--- src/rtl/intxn_pkg.sv ---
// Shared state codes and light-bus encodings for the intersection phase arbiter.
package intxn_pkg;

    typedef enum logic [2:0] {
        NS_GRN    = 3'd0,
        NS_YEL    = 3'd1,
        RED_TO_EW = 3'd2,
        EW_GRN    = 3'd3,
        EW_YEL    = 3'd4,
        RED_TO_NS = 3'd5,
        PREEMPT   = 3'd6
    } state_t;

    localparam int LIGHT_NS_RED = 5;
    localparam int LIGHT_NS_YEL = 4;
    localparam int LIGHT_NS_GRN = 3;
    localparam int LIGHT_EW_RED = 2;
    localparam int LIGHT_EW_YEL = 1;
    localparam int LIGHT_EW_GRN = 0;

    localparam logic [5:0] LIGHTS_NS_GRN  = (6'b1 << LIGHT_NS_GRN) | (6'b1 << LIGHT_EW_RED);
    localparam logic [5:0] LIGHTS_NS_YEL  = (6'b1 << LIGHT_NS_YEL) | (6'b1 << LIGHT_EW_RED);
    localparam logic [5:0] LIGHTS_EW_GRN  = (6'b1 << LIGHT_NS_RED) | (6'b1 << LIGHT_EW_GRN);
    localparam logic [5:0] LIGHTS_EW_YEL  = (6'b1 << LIGHT_NS_RED) | (6'b1 << LIGHT_EW_YEL);
    localparam logic [5:0] LIGHTS_ALL_RED = (6'b1 << LIGHT_NS_RED) | (6'b1 << LIGHT_EW_RED);

    function automatic logic [5:0] lights_for(input state_t s);
        case (s)
            NS_GRN:  return LIGHTS_NS_GRN;
            NS_YEL:  return LIGHTS_NS_YEL;
            EW_GRN:  return LIGHTS_EW_GRN;
            EW_YEL:  return LIGHTS_EW_YEL;
            default: return LIGHTS_ALL_RED;
        endcase
    endfunction

endpackage

--- src/rtl/intxn_tick_gen.sv ---
// Prescaler producing a one-cycle tick every CLK_HZ/TICK_HZ clocks.
module intxn_tick_gen #(
    parameter int CLK_HZ  = 50000000,
    parameter int TICK_HZ = 1000
) (
    input  logic clock,
    input  logic reset,
    output logic tick
);

    localparam int DIV = CLK_HZ / TICK_HZ;
    localparam int CW  = (DIV > 1) ? $clog2(DIV) : 1;
    localparam logic [CW-1:0] TERMINAL = CW'(DIV - 1);

    logic [CW-1:0] count;

    always_ff @(posedge clock) begin
        if (reset) begin
            count <= '0;
        end else if (count == TERMINAL) begin
            count <= '0;
        end else begin
            count <= count + CW'(1);
        end
    end

    // With a divisor of 1 the count never leaves zero, so tick is constantly high.
    assign tick = (count == TERMINAL);

endmodule

--- src/rtl/intxn_phase_arbiter.sv ---
// Intersection phase scheduler: sequences green/yellow/all-red phases, walk lamps
// and emergency preemption from a millisecond tick.
module intxn_phase_arbiter #(
    parameter int CLK_HZ       = 50000000,
    parameter int TICK_HZ      = 1000,
    parameter int MIN_GREEN_MS = 5000,
    parameter int MAX_GREEN_MS = 20000,
    parameter int YELLOW_MS    = 3000,
    parameter int ALL_RED_MS   = 1000,
    parameter int WALK_MS      = 4000
) (
    input  logic       clock,
    input  logic       reset,
    input  logic       car_detected,
    input  logic       ped_ns_req,
    input  logic       ped_ew_req,
    input  logic       preempt,
    output logic [5:0] lights_out,
    output logic       walk_ns,
    output logic       walk_ew,
    output logic [2:0] phase
);
    import intxn_pkg::*;

    localparam int TW = $clog2(MAX_GREEN_MS + 1);
    localparam int WW = $clog2(WALK_MS + 1);
    localparam logic [TW-1:0] T_MIN  = TW'(MIN_GREEN_MS);
    localparam logic [TW-1:0] T_MAX  = TW'(MAX_GREEN_MS);
    localparam logic [TW-1:0] T_YEL  = TW'(YELLOW_MS);
    localparam logic [TW-1:0] T_RED  = TW'(ALL_RED_MS);
    localparam logic [WW-1:0] T_WALK = WW'(WALK_MS);

    logic          tick;
    state_t        state, state_next;
    logic [TW-1:0] elapsed, elapsed_next, elapsed_inc;
    logic          pend_ew_car, pend_ped_ns, pend_ped_ew;
    logic          pend_ew_car_next, pend_ped_ns_next, pend_ped_ew_next;
    logic          walk_ns_next, walk_ew_next;
    logic [WW-1:0] walk_ns_cnt, walk_ew_cnt, walk_ns_cnt_next, walk_ew_cnt_next;
    logic          preempt_hold, preempt_hold_next;
    logic [5:0]    lights_next;
    logic          ew_demand, preempt_seen;
    logic          start_walk_ns, start_walk_ew, drop_walks;
    logic          clr_ew_car, clr_ped_ns, clr_ped_ew;

    intxn_tick_gen #(
        .CLK_HZ  (CLK_HZ),
        .TICK_HZ (TICK_HZ)
    ) u_tick_gen (
        .clock (clock),
        .reset (reset),
        .tick  (tick)
    );

    // Next-state logic; raw request inputs count as demand so a button press
    // after minimum green leaves NS green on the very next edge.
    always_comb begin
        elapsed_inc   = elapsed + TW'(1);
        ew_demand     = pend_ew_car | pend_ped_ew | car_detected | ped_ew_req;
        preempt_seen  = preempt_hold | preempt;
        state_next    = state;
        start_walk_ns = 1'b0;
        start_walk_ew = 1'b0;
        drop_walks    = 1'b0;
        clr_ew_car    = 1'b0;
        clr_ped_ns    = 1'b0;
        clr_ped_ew    = 1'b0;
        case (state)
            NS_GRN: begin
                if (preempt) begin
                    state_next = NS_YEL;
                    drop_walks = 1'b1;
                end else if (elapsed >= T_MIN && !walk_ns && ew_demand) begin
                    state_next = NS_YEL;
                end else if (!ew_demand && !walk_ns && (pend_ped_ns | ped_ns_req)) begin
                    start_walk_ns = 1'b1;
                    clr_ped_ns    = 1'b1;
                end
            end
            NS_YEL: begin
                if (tick && elapsed_inc == T_YEL) state_next = RED_TO_EW;
            end
            RED_TO_EW: begin
                if (tick && elapsed_inc == T_RED) begin
                    if (preempt_seen) begin
                        state_next = PREEMPT;
                    end else begin
                        state_next = EW_GRN;
                        clr_ew_car = 1'b1;
                        if (pend_ped_ew) begin
                            start_walk_ew = 1'b1;
                            clr_ped_ew    = 1'b1;
                        end
                    end
                end
            end
            EW_GRN: begin
                if (preempt) begin
                    state_next = EW_YEL;
                    drop_walks = 1'b1;
                end else if (tick && ((elapsed_inc >= T_MIN && !car_detected) || elapsed_inc == T_MAX)) begin
                    state_next = EW_YEL;
                end
            end
            EW_YEL: begin
                if (tick && elapsed_inc == T_YEL) state_next = RED_TO_NS;
            end
            RED_TO_NS: begin
                if (tick && elapsed_inc == T_RED) begin
                    if (preempt_seen) begin
                        state_next = PREEMPT;
                    end else begin
                        state_next = NS_GRN;
                        if (pend_ped_ns) begin
                            start_walk_ns = 1'b1;
                            clr_ped_ns    = 1'b1;
                        end
                    end
                end
            end
            PREEMPT: begin
                if (!preempt) state_next = RED_TO_NS;
            end
            default: state_next = RED_TO_NS;
        endcase
    end

    // Timer, pending-flag and walk-lamp updates; a clear wins over a same-cycle request.
    always_comb begin
        if (state_next != state) begin
            elapsed_next = '0;
        end else if (tick && elapsed != T_MAX) begin
            elapsed_next = elapsed_inc;
        end else begin
            elapsed_next = elapsed;
        end

        pend_ew_car_next  = clr_ew_car ? 1'b0 : (pend_ew_car | car_detected);
        pend_ped_ns_next  = clr_ped_ns ? 1'b0 : (pend_ped_ns | ped_ns_req);
        pend_ped_ew_next  = clr_ped_ew ? 1'b0 : (pend_ped_ew | ped_ew_req);
        preempt_hold_next = (state_next == PREEMPT) ? 1'b0 : preempt_seen;

        walk_ns_next     = walk_ns;
        walk_ns_cnt_next = walk_ns_cnt;
        walk_ew_next     = walk_ew;
        walk_ew_cnt_next = walk_ew_cnt;
        if (drop_walks) begin
            walk_ns_next = 1'b0;
            walk_ew_next = 1'b0;
        end else begin
            if (start_walk_ns) begin
                walk_ns_next     = 1'b1;
                walk_ns_cnt_next = '0;
            end else if (walk_ns && tick) begin
                if (walk_ns_cnt + WW'(1) == T_WALK) walk_ns_next = 1'b0;
                else                                walk_ns_cnt_next = walk_ns_cnt + WW'(1);
            end
            if (start_walk_ew) begin
                walk_ew_next     = 1'b1;
                walk_ew_cnt_next = '0;
            end else if (walk_ew && tick) begin
                if (walk_ew_cnt + WW'(1) == T_WALK) walk_ew_next = 1'b0;
                else                                walk_ew_cnt_next = walk_ew_cnt + WW'(1);
            end
        end

        lights_next = lights_for(state_next);
    end

    always_ff @(posedge clock) begin
        if (reset) begin
            state        <= RED_TO_NS;
            elapsed      <= '0;
            pend_ew_car  <= 1'b0;
            pend_ped_ns  <= 1'b0;
            pend_ped_ew  <= 1'b0;
            preempt_hold <= 1'b0;
            walk_ns      <= 1'b0;
            walk_ew      <= 1'b0;
            walk_ns_cnt  <= '0;
            walk_ew_cnt  <= '0;
            lights_out   <= LIGHTS_ALL_RED;
        end else begin
            state        <= state_next;
            elapsed      <= elapsed_next;
            pend_ew_car  <= pend_ew_car_next;
            pend_ped_ns  <= pend_ped_ns_next;
            pend_ped_ew  <= pend_ped_ew_next;
            preempt_hold <= preempt_hold_next;
            walk_ns      <= walk_ns_next;
            walk_ew      <= walk_ew_next;
            walk_ns_cnt  <= walk_ns_cnt_next;
            walk_ew_cnt  <= walk_ew_cnt_next;
            lights_out   <= lights_next;
        end
    end

    assign phase = state;

endmodule

--- config.mk ---
export PLATFORM = ihp-sg13g2
export DESIGN_NAME = intxn_phase_arbiter
export DESIGN_NICKNAME = d
export VERILOG_FILES = /design/src/rtl/intxn_pkg.sv /design/src/rtl/intxn_tick_gen.sv /design/src/rtl/intxn_phase_arbiter.sv
export SDC_FILE = /design/constraint.sdc
export NUM_CORES = 1
export LEC_CHECK = 0
export ABC_AREA = 1
export BUFFER_PORTS_ARGS = -buffer_cell sg13g2_buf_2
export CORE_ASPECT_RATIO = 1.25
export CORE_MARGIN = 20
export CORE_UTILIZATION = 36
export CTS_BUF_LIST = sg13g2_buf_8
export CTS_CLUSTER_SIZE = 6
export DETAILED_ROUTE_END_ITERATION = 12
export HOLD_SLACK_MARGIN = 0.08
export SYNTH_ARGS = -nofsm -noshare
export SYNTH_HDL_FRONTEND = slang
export SYNTH_SLANG_ARGS = --single-unit
export TNS_END_PERCENT = 50
--- constraint.sdc ---
create_clock -name clock -period 4.6 [get_ports clock]
set_input_delay 0.46 -clock clock [delete_from_list [all_inputs] [get_ports clock]]
set_output_delay 0.46 -clock clock [all_outputs]
set_load 0.02 [all_outputs]
# Word-level counts from Yosys, hierarchy flattened
# Cells that the tools add are included.
# word_totals
register_bits	70
in_bits	6
out_inout_bits	11
# op_classes
n_addsub	4
n_lt_le_gt_ge	2
eq_ne	20
muxes	41
bitwise	8
reduce_logical	33
# ops
operator	n
$mux W12	6
$mux W3	11
$ge A15 B13 Y1 const B	2
$add A12 B1 Y12 const B	2
$eq A12 B12 Y1 const B	2
$pmux W6 S4	1
$mux W1	21
$pmux W3 S7	1
$add A16 B1 Y16 const B	1
$eq A16 B16 Y1 const B	1
$reduce_or A2 Y1	8
$add A15 B1 Y15 const B	1
$eq A15 B10 Y1 const B	1
$eq A15 B12 Y1 const B	1
$eq A15 B15 Y1 const B	1
$eq A3 B3 Y1 const B	5
$ne A15 B15 Y1 const B	1
$logic_and A1 B1 Y1	11
$eq A3 B2 Y1 const B	3
$reduce_bool A2 Y1	4
$or A1 B1 Y1	7
$eq A3 B1 Y1 const B	2
$logic_not A3 Y1	2
$reduce_and A3 Y1	2
other kinds (7)	11

# Depth between registers and ports, before layout
# Gate-level depths: netlist (run 1).
# logic_depth
word_depth	12
mapped_depth	20
ltp_nobuf	20

# Modules after synthesis
# From an unflattened synthesis (run 1), not the netlist that was laid out.
# unflattened
hier_cells	518
hier_area_um2	7335.6
# by_module_without_submodules
mod	instances	cells_each	area_per_inst_um2	seq_area_each_um2
intxn_phase_arbiter	1	431	5967.5	2645.4
intxn_tick_gen	1	87	1368.1	783.8

# Worst setup path before layout (run 1)
# No wires, ideal clock.
# synth_path
kind	reg-to-reg
from	register elapsed[0]
to	register elapsed[11]
arrival_ns	1.967
slack_ns	2.511
path_stages_with_launch	18
period_less_slack_ns	2.089
cell_sequence	dfrbpq_1 nand2_2 nor3_2 nand4_1 nor3_2 nand3_1 nor2_2 xnor2_1 nand3_1 buf_4 nand2_2 nand2_2 nand2_2 nand2_2 nor2_2 xnor2_1 buf_8 nor3_2
# synth_via
elab_chain_cells	10
word_cells_on_any_way	26
classes_between	add/sub (1); order compare (2); eq/ne (5); mux (9); reduce/logical (9)
# synth_rtl
element	line	text
from (decl)	intxn_phase_arbiter.sv:35	logic [TW-1:0] elapsed, elapsed_next, elapsed_inc;
from (signal assigned)	intxn_phase_arbiter.sv:185	elapsed <= elapsed_next;
$add A15 B1 Y15	intxn_phase_arbiter.sv:58	elapsed_inc = elapsed + TW'(1);
$ge A15 B13 Y1	intxn_phase_arbiter.sv:101	end else if (tick && ((elapsed_inc >= T_MIN && !car_detected) || elapsed_inc == T_MAX)) begin
$logic_and A1 B1 Y1	intxn_phase_arbiter.sv:101	
$logic_or A1 B1 Y1	intxn_phase_arbiter.sv:101	
$logic_and A1 B1 Y1	intxn_phase_arbiter.sv:101	
$mux W3	intxn_phase_arbiter.sv:101	
$mux W3	intxn_phase_arbiter.sv:98	if (preempt) begin
$pmux W3 S7	intxn_phase_arbiter.sv:68	case (state)
$ne A3 B3 Y1	intxn_phase_arbiter.sv:130	if (state_next != state) begin
$reduce_or A2 Y1 (no source line)	n/a	
# Parallel ways exist; a longest one is shown, timed or not.
# A chain may end at the register's enable or synchronous reset.

# Worst setup path after layout (run 1)
# layout_path
from	register elapsed[0]
to	register elapsed[0]
# Same word-level chain as after synthesis.

==> results of run 1 <==
-- flip-flops by register name (all words and copies together), names as in the netlist --
| register | cells |
|---|---|
| u_tick_gen.count | 16 |
| elapsed | 15 |
| walk_ew_cnt | 12 |
| walk_ns_cnt | 12 |
| lights_out | 6 |
| phase | 3 |
| pend_ew_car | 1 |
| pend_ped_ew | 1 |
| pend_ped_ns | 1 |
| preempt_hold | 1 |
| walk_ew | 1 |
| walk_ns | 1 |
-- worst max-delay path, cell delays in order (launching register included) --
cell and delay, ns:
dfrbpq_1 0.23, nand2_2 0.09, nor3_2 0.13, nand4_1 0.24, nor3_2 0.12, nand3_1 0.17, nor2_2 0.11, xnor2_1 0.19
nand3_1 0.30, nor2b_1 0.12, nor2_1 0.08, nand2_1 0.08, inv_1 0.09, o21ai_1 0.13, nand2_2 0.09, buf_1 0.18
buf_1 0.18, nor3_1 0.11
-- path summary, 6_finish.rpt --
| kind | startpoint | endpoint | slack [ns] |
|---|---|---|---|
| max | elapsed[0] | elapsed[0] | 1.80 |
| min reg2reg | u_tick_gen.count[0] | u_tick_gen.count[0] | 0.28 |
| min | u_tick_gen.count[0] | u_tick_gen.count[0] | 0.28 |
| max reg2reg | elapsed[0] | elapsed[0] | 1.80 |
-- kinds of logic after synthesis --
kind of cell,after synthesis,synth area share
compound gates,46,0.0547
buf+inv,98,0.0835
other cells,1,0.000944
xor+xnor,12,0.0227
simple gates,346,0.392
flops,70,0.446
-- cell usage after synthesis --
cell           number  area share
dlygate4sd2_1       1      0.0019
nand3b_1            2      0.0033
inv_1              82       0.058
a21oi_1            28       0.033
nor2b_1            18       0.021
buf_8               3      0.0092
nand4_1            18       0.025
xnor2_1            11       0.021
and4_1              1      0.0019
nor3_2             13       0.028
nor2_1             95       0.090
inv_2               1     0.00094
nor3_1             57       0.067
xor2_1              1      0.0019
a22oi_1             2      0.0028
nand3_1            32       0.038
inv_4               2      0.0028
o21ai_1            16       0.019
dfrbpq_1           70        0.45
nand2b_1            3      0.0035
nand2_2             7      0.0099
nor4_1              7      0.0099
and2_1              4      0.0047
buf_4               2      0.0038
nor2_2              5      0.0071
nor2b_2             1      0.0017
buf_1               6      0.0057
buf_2               1      0.0012
tiehi               1     0.00094
nand2_1            79       0.075
and3_1              4      0.0066
-- per-stage QoR --
step	setup WS [ns]	std cells	util	hold slack, ns	power [µW]
after floorplan	2.51	642	-	0.246	884
after global placement	2.00	656	0.398	0.257	895
after detailed placement	1.82	656	0.398	0.270	895
after CTS	1.81	683	0.420	0.279	1350
after global routing	1.49	683	0.420	0.295	1380
final	1.80	683	0.420	0.281	1340
-- per-layer routing --
| layer | global-route usage | wire length, µm |
|---|---|---|
| Metal3 | 0.0796 | 5410 |
| Metal2 | 0.137 | 7080 |
| Metal5 | 0 | 0 |
| Metal4 | 0 | 465 |
-- power groups by stage --
stage	sequential [µW]	combinational (µW)	clock, µW
2_1_floorplan	841	43.4	0
3_3_place_gp	840	55.1	0
3_5_place_dp	840	55.7	0
4_1_cts	832	55.8	459
5_1_grt	832	63.4	485
6_report	833	56.7	447
-- layout make-up --
| cell class | count | share of cell area |
|---|---|---|
| timing repair buffer | 27 | 0.0258 |
| clock buffer | 17 | 0.0461 |
| multi-input combinational | 404 | 0.415 |
| inverter | 85 | 0.0546 |
| tie | 70 | 0.0584 |
| clock inverter | 10 | 0.00625 |
| sequential | 70 | 0.394 |
==> qor.txt, run 1 <==
Routability cong.: 0.482
ANT nets after route: 0
Largest net degree at the start of global routing: 17
Register area share after synthesis: 0.446
Placed inst area: 0.00825 mm²
Fmax: 357 MHz
Worst Hold Class: reg2reg
Reg area: 0.00343 mm²
DRT iter0 DRCs: 245
Arr. time, crit path: 2.89 ns
Max-cap viol count: 0
Initial antenna violation count: 0
Sw Share: 0.162
PwrDens: 154 mW/mm²
Clock Path Buffers: 2
Psw: 216 µW
Yosys reg bits: 70
Combinational fraction of design power: 0.042
Startpoint type of the worst setup path: register
Die width: 171 µm
Syn_area_per_cell: 13.4 µm²
Lkg Pwr: 0.778 µW
Maximum VDD drop: 1.18 mV
Clk network pwr share: 0.335
Outcome: complete, but fails checks
# rows: 42
Hold Path Stages: 1
Clock sinks: 70
First-pass GRT wire length: 21.2 mm
Port-buffer cells: 16
Most frequent cells in the layout: 95 x nor2_1, 92 x inv_1, 79 x nand2_1
Final setup viols: 0
Total routed wirelength: 13.0 mm
Crit-path max FO: 7
Yosys cell types: 31
TAP cells: 0
# Post-CTS Setup Buffers: 0
Clk slew on worst S/H paths: 0.03 ns
Drt first pass iters: 4
RSZ-0062 raised after global routing: no
Final Critical Period: 2.80 ns
Post-layout nets: 681
Clk root buf: buf_8
Worst-skew pair later-pin latency: 0.23 ns
Initial Util: 0.371
R2R cell count: 17
Wire per inst: 19.0 µm
DP HPWL: 10.4 mm
Core footprint: 0.0207 mm²
Final instance area: 0.00870 mm²
Final hold vios: 0
Max-fanout violation count: 1
Slew @ Worst Pin: 0.320 ns
Part of the cycle the worst path needs: 0.610
Total number of vias: 3836
Rel. slew slack: 0.872
Seq pwr share: 0.623
Final TNS setup: 0 ns
Fillers: 1301
Pins Over Slew Limit: 0
Area delta synth->final: 13.2%
Vias/cell: 5.62
Setup crit end kind: register
Number of global-route vias before repair: 3693
Yosys warnings: 1
Most common cell after layout, fill and taps aside: nor2_1
Failing checks: max-fanout violations
DR DRC count: 0
CTS H-tree lvls: 4
# resized after CTS: 0
Skew final: 0.00496 ns
# hold bufs at CTS: 0
Overflow left after global routing: 0
Internal power: 1120 µW
Die area: 0.0347 mm²
CP Class: reg2reg
IO Count: 17
Area of the multi-input gates: 0.00361 mm²
Share of post-route cells with drive strength above 1: 0.0908
Mapped Area: 0.00769 mm²
Die height: 203 µm
TritonCTS clock tree: done
Total CTS buffers: 17
Total GRT Usage: 0.0527
Mapped Cells: 573
Req. time, crit path: 4.69 ns
Antenna Cells: 0
Note: power is estimated with default switching activity, not from simulation.
==> run 2: changes to the inputs <==
==> constraint.sdc (replaced) <==
create_clock -name clock -period 2.6 [get_ports clock]
set_input_delay 0.26 -clock clock [delete_from_list [all_inputs] [get_ports clock]]
set_output_delay 0.26 -clock clock [all_outputs]
set_load 0.02 [all_outputs]
==> run 2 against run 1 <==
Net effect: the flow still finishes with violations (max-fanout violations); critical path depth increased by 1; design area increased by 0.85%; global-route usage about the same; routed wire length increased by 0.74%; via count increased by 0.16%; largest power group unchanged.
==> qor.txt, run 2 (same netlist as run 1, synthesis figures left out) <==
# rows: 42
Hold Path Stages: 2
Clk root buf: buf_8
Placed inst area: 0.00826 mm²
Die area: 0.0347 mm²
Slew @ Worst Pin: 0.293 ns
Total CTS buffers: 17
Vias/cell: 5.58
Final hold vios: 0
Outcome: complete, but fails checks
Max-fanout violation count: 1
First-pass GRT wire length: 21.6 mm
Initial Util: 0.371
Part of the cycle the worst path needs: 0.903
Lkg Pwr: 0.766 µW
Post-layout nets: 687
Metal2 Wirelength: 7.28 mm
Fillers: 1337
# hold bufs at CTS: 0
Final setup viols: 0
Clock Path Buffers: 2
Area delta synth->final: 14.2%
R2R Path End: elapsed[1]
Number of global-route vias before repair: 3735
Core footprint: 0.0207 mm²
Share of post-route cells with drive strength above 1: 0.103
DRT iter0 DRCs: 188
Most frequent cells in the layout: 94 x nor2_1, 92 x inv_1, 78 x nand2_1
Req. time, crit path: 2.69 ns
Port-buffer cells: 16
Worst-skew pair later-pin latency: 0.23 ns
ANT nets after route: 0
Antenna Cells: 0
IO Count: 17
Final Critical Period: 2.35 ns
Pre-CTS WS: 0.134 ns
Total routed wirelength: 13.0 mm
Initial antenna violation count: 0
Hold slack: 0.228 ns
Skew final: 0.00349 ns
PwrDens: 269 mW/mm²
TAP cells: 0
Wire per inst: 18.9 µm
Die width: 171 µm
Startpoint type of the worst setup path: register
Worst Hold Class: in2reg
Maximum VDD drop: 3.90 mV
Worst R2R Start: elapsed[0]
Total number of vias: 3842
Rel. slew slack: 0.883
Most used cell, CP: nor3_2
CP Class: reg2reg
Slowest stage delay, CP: 0.24 ns
Most common cell after layout, fill and taps aside: nor2_1
Number of flip-flops under the largest register name: 16
Overflow left after global routing: 0
Largest Register: u_tick_gen.count
Drt first pass iters: 4
Crit-path max FO: 7
Largest net degree at the start of global routing: 17
Slowest-stage cell, CP: dfrbpq_1
Hold Path Sink: walk_ew_cnt[10]
Metal3 wire length: 5.15 mm
Routability cong.: 0.473
Crit path cell chain: nand2_2, nor3_2, nand4_1, nor3_2, nand3_1, buf_4, nor2_2, xnor2_1, nand3_1, buf_4, nor3_2, nor2_1, nor2_2, inv_1, a21oi_1, nand2_2, buf_2, nor3_1
Die height: 203 µm
Fmax: 426 MHz
Failing checks: max-fanout violations
Clk slew on worst S/H paths: 0.03 ns
Final TNS setup: 0 ns
Clock sinks: 70
R2R cell count: 18
Setup crit end kind: register
Pins Over Slew Limit: 0
CTS H-tree lvls: 4
Arr. time, crit path: 2.44 ns
Final instance area: 0.00878 mm²
DR DRC count: 0
Final WS setup: 0.253 ns
TritonCTS clock tree: done
DP HPWL: 10.4 mm
Core Util, Final: 0.423
Regs by FF count: u_tick_gen.count (16), elapsed (15)
Min-delay src: reset
Total GRT Usage: 0.0532
Routed wl Metal4: 623 µm
Max-cap viol count: 0
R2r setup slk: 0.25 ns
-- run 2: final cells by class --
class	count	area (µm²)	area share
clock buffer	17	401	0.0457
sequential	70	3430	0.391
tie	70	508	0.0579
multi-input combinational	404	3620	0.412
inverter	85	475	0.0542
clock inverter	10	54.4	0.00620
timing repair buffer	33	292	0.0333
-- run 2: worst max path at each step --
stage	start	end	slack, ns	cells after the start
global route	elapsed[0]	elapsed[0]	-0.02	18
CTS	elapsed[0]	elapsed[0]	0.12	16
detailed placement	elapsed[0]	walk_ns_cnt[2]	0.13	17
global placement	elapsed[0]	elapsed[1]	0.23	16
finish	elapsed[0]	elapsed[1]	0.25	18
floorplan	elapsed[0]	elapsed[11]	0.51	17
-- run 2: where the power goes --
group / internal, µW / switching, µW / total [µW]
clock network: 486 / 299 / 786
registers: 1470 / 5.54 / 1470
logic: 29.8 / 73.7 / 104
total: 1980 / 379 / 2360
-- run 2: repair_timing --
action	in CTS	in global routing
gates resized for setup	0	7
setup buffers	0	5
endpoints found under the setup margin	0	36
-- run 2: per-stage QoR --
| stage | total power, µW | instances |
|---|---|---|
| final | 2360 | 689 |
| after global routing | 2440 | 689 |
| after CTS | 2380 | 684 |
| after detailed placement | 1590 | 657 |
| after global placement | 1580 | 657 |
| after floorplan | 1560 | 642 |
-- run 2: routing by layer --
metal,vias up,share of wire,track usage
Metal4,0,0.048,0.000645
Metal2,1661,0.56,0.139
Metal5,-,0,0
Metal1,2076,-,-
Metal3,105,0.39,0.0791
-- run 2: critical path: cells and delay by family, from the launching register on --
kind            cells  cell delay, ns
simple gates       12            1.27
buf+inv             4            0.43
flops               1            0.24
xor+xnor            1            0.18
compound gates      1            0.09
==> run 3: changes to the inputs <==
--- a/config.mk
+++ b/config.mk
@@ -10,7 +10,6 @@
 export CORE_ASPECT_RATIO = 1.25
 export CORE_MARGIN = 20
 export CORE_UTILIZATION = 36
-export CTS_BUF_LIST = sg13g2_buf_8
 export CTS_CLUSTER_SIZE = 6
 export DETAILED_ROUTE_END_ITERATION = 12
 export HOLD_SLACK_MARGIN = 0.08
==> run 3 against run 2 <==
Net effect: the run still ends with max-fanout violations unresolved; sequential power about the same; routed wire length hardly changed; largest cell class unchanged; count of clock-buffer cells in the layout unchanged; maximum frequency shrank 1.5%; highest routed layer unchanged; global-route usage is essentially flat; sequential share of layout area decreased by 1.5 points; register-to-register slack got worse by 0.04 ns; die area is the same; critical endpoint unchanged.
==> qor.txt, run 3 (same netlist as run 1, synthesis figures left out) <==
Final hold vios: 0
Fmax: 420 MHz
# hold bufs at CTS: 0
Clock Path Buffers: 2
Arr. time, crit path: 2.54 ns
# rows: 42
Overflow left after global routing: 0
Wire per inst: 18.9 µm
Most common cell after layout, fill and taps aside: nor2_1
Core footprint: 0.0207 mm²
Regs by FF count: u_tick_gen.count (16), elapsed (15)
Total routed wirelength: 13.0 mm
Post-layout nets: 687
Max-fanout violation count: 1
Core Util, Final: 0.440
First-pass GRT wire length: 21.5 mm
Worst R2R Start: elapsed[0]
Total CTS buffers: 17
Hold Path Stages: 2
Crit path cell chain: nand2_2, nor3_2, nand4_1, nor3_2, nand3_1, buf_4, nor2_2, xnor2_1, nand3_1, buf_4, nand2_2, nand2_2, nand2_2, nand2_2, nor2_2, xnor2_1, buf_2, nor3_1
Worst Hold Class: in2reg
Final Critical Period: 2.38 ns
DRT iter0 DRCs: 180
CTS H-tree lvls: 4
DR DRC count: 0
ANT nets after route: 0
Req. time, crit path: 2.76 ns
Crit-path max FO: 7
Setup crit end kind: register
Initial antenna violation count: 0
PwrDens: 316 mW/mm²
Most frequent cells in the layout: 94 x nor2_1, 92 x inv_1, 78 x nand2_1
Startpoint type of the worst setup path: register
Final setup viols: 0
R2R cell count: 18
Slowest stage delay, CP: 0.24 ns
R2r setup slk: 0.22 ns
Drt first pass iters: 4
Clk root buf: buf_8
Die area: 0.0347 mm²
Outcome: complete, but fails checks
Skew final: 0.00870 ns
R2R Path End: elapsed[1]
Pre-CTS WS: 0.134 ns
Worst-skew pair later-pin latency: 0.30 ns
Total GRT Usage: 0.0533
Die width: 171 µm
Cell count after placement: 657
Number of global-route vias before repair: 3731
CP Class: reg2reg
Routability cong.: 0.473
Pins Over Slew Limit: 0
Maximum VDD drop: 6.13 mV
Final WS setup: 0.216 ns
TAP cells: 0
Number of flip-flops under the largest register name: 16
TritonCTS clock tree: done
Min-delay src: reset
Share of post-route cells with drive strength above 1: 0.103
Non-filler instance count after layout: 689
Rel. slew slack: 0.883
Clk slew on worst S/H paths: 0.03 ns
Slew @ Worst Pin: 0.293 ns
Area delta synth->final: 18.7%
Largest Register: u_tick_gen.count
Total number of vias: 3853
DP HPWL: 10.4 mm
Hold Path Sink: walk_ew_cnt[10]
Lkg Pwr: 0.755 µW
Most used cell, CP: nand2_2
IO Count: 17
Part of the cycle the worst path needs: 0.917
Antenna Cells: 0
Vias/cell: 5.59
Die height: 203 µm
Slowest-stage cell, CP: dfrbpq_1
Initial Util: 0.371
Port-buffer cells: 16
Clock sinks: 70
Largest net degree at the start of global routing: 17
Max-cap viol count: 0
Failing checks: max-fanout violations
-- run 3: metrics by stage --
step / total power [µW] / cell area, µm² / hold WS [ns] / TNS (ns)
floorplan: 1560 / 8190 / 0.246 / 0
global placement: 1580 / 8260 / 0.257 / 0
detailed placement: 1590 / 8260 / 0.267 / 0
CTS: 2910 / 9060 / 0.150 / 0
global route: 2970 / 9130 / 0.170 / -0.0373
finish: 2880 / 9130 / 0.161 / 0
-- run 3: worst max-delay path by stage --
| stage | slack [ns] | start | cells after the start | endpoint |
|---|---|---|---|---|
| 6_report | 0.22 | elapsed[0] | 18 | elapsed[1] |
| 5_1_grt | -0.02 | elapsed[0] | 18 | elapsed[0] |
| 4_1_cts | 0.12 | elapsed[0] | 16 | elapsed[0] |
| 3_5_place_dp | 0.13 | elapsed[0] | 17 | walk_ns_cnt[2] |
| 3_3_place_gp | 0.23 | elapsed[0] | 16 | elapsed[1] |
| 2_1_floorplan | 0.51 | elapsed[0] | 17 | elapsed[11] |
-- run 3: repair_timing --
action,CTS,global route
endpoints found under the setup margin,0,37
setup buffers,0,5
gates resized for setup,0,7
-- run 3: routing by layer --
metal / vias to the layer above / GRT usage / wire, µm
Metal5: - / 0 / 0
Metal4: 0 / 0.000645 / 584
Metal3: 114 / 0.0808 / 5180
Metal2: 1657 / 0.138 / 7280
Metal1: 2082 / - / -
-- run 3: where the power goes --
part	internal, µW	switching, µW
registers	1470	5.62
clock network	931	377
logic	29.8	73.8
total	2430	456
-- run 3: critical path, delay by kind of cell (launching register included) --
kind / cells / cell delay [ns]
xor+xnor: 2 / 0.29
buf+inv: 3 / 0.38
simple gates: 13 / 1.33
flops: 1 / 0.24
-- run 3: final cells by class --
class                           instances  area (µm²)
Fill cell                            1312       11600
Multi-Input combinational cell        404        3620
Sequential cell                        70        3430
Clock buffer                           17         749
Tie cell                               70         508
Inverter                               85         475
Timing Repair Buffer                   33         292
Clock inverter                         10        54.4
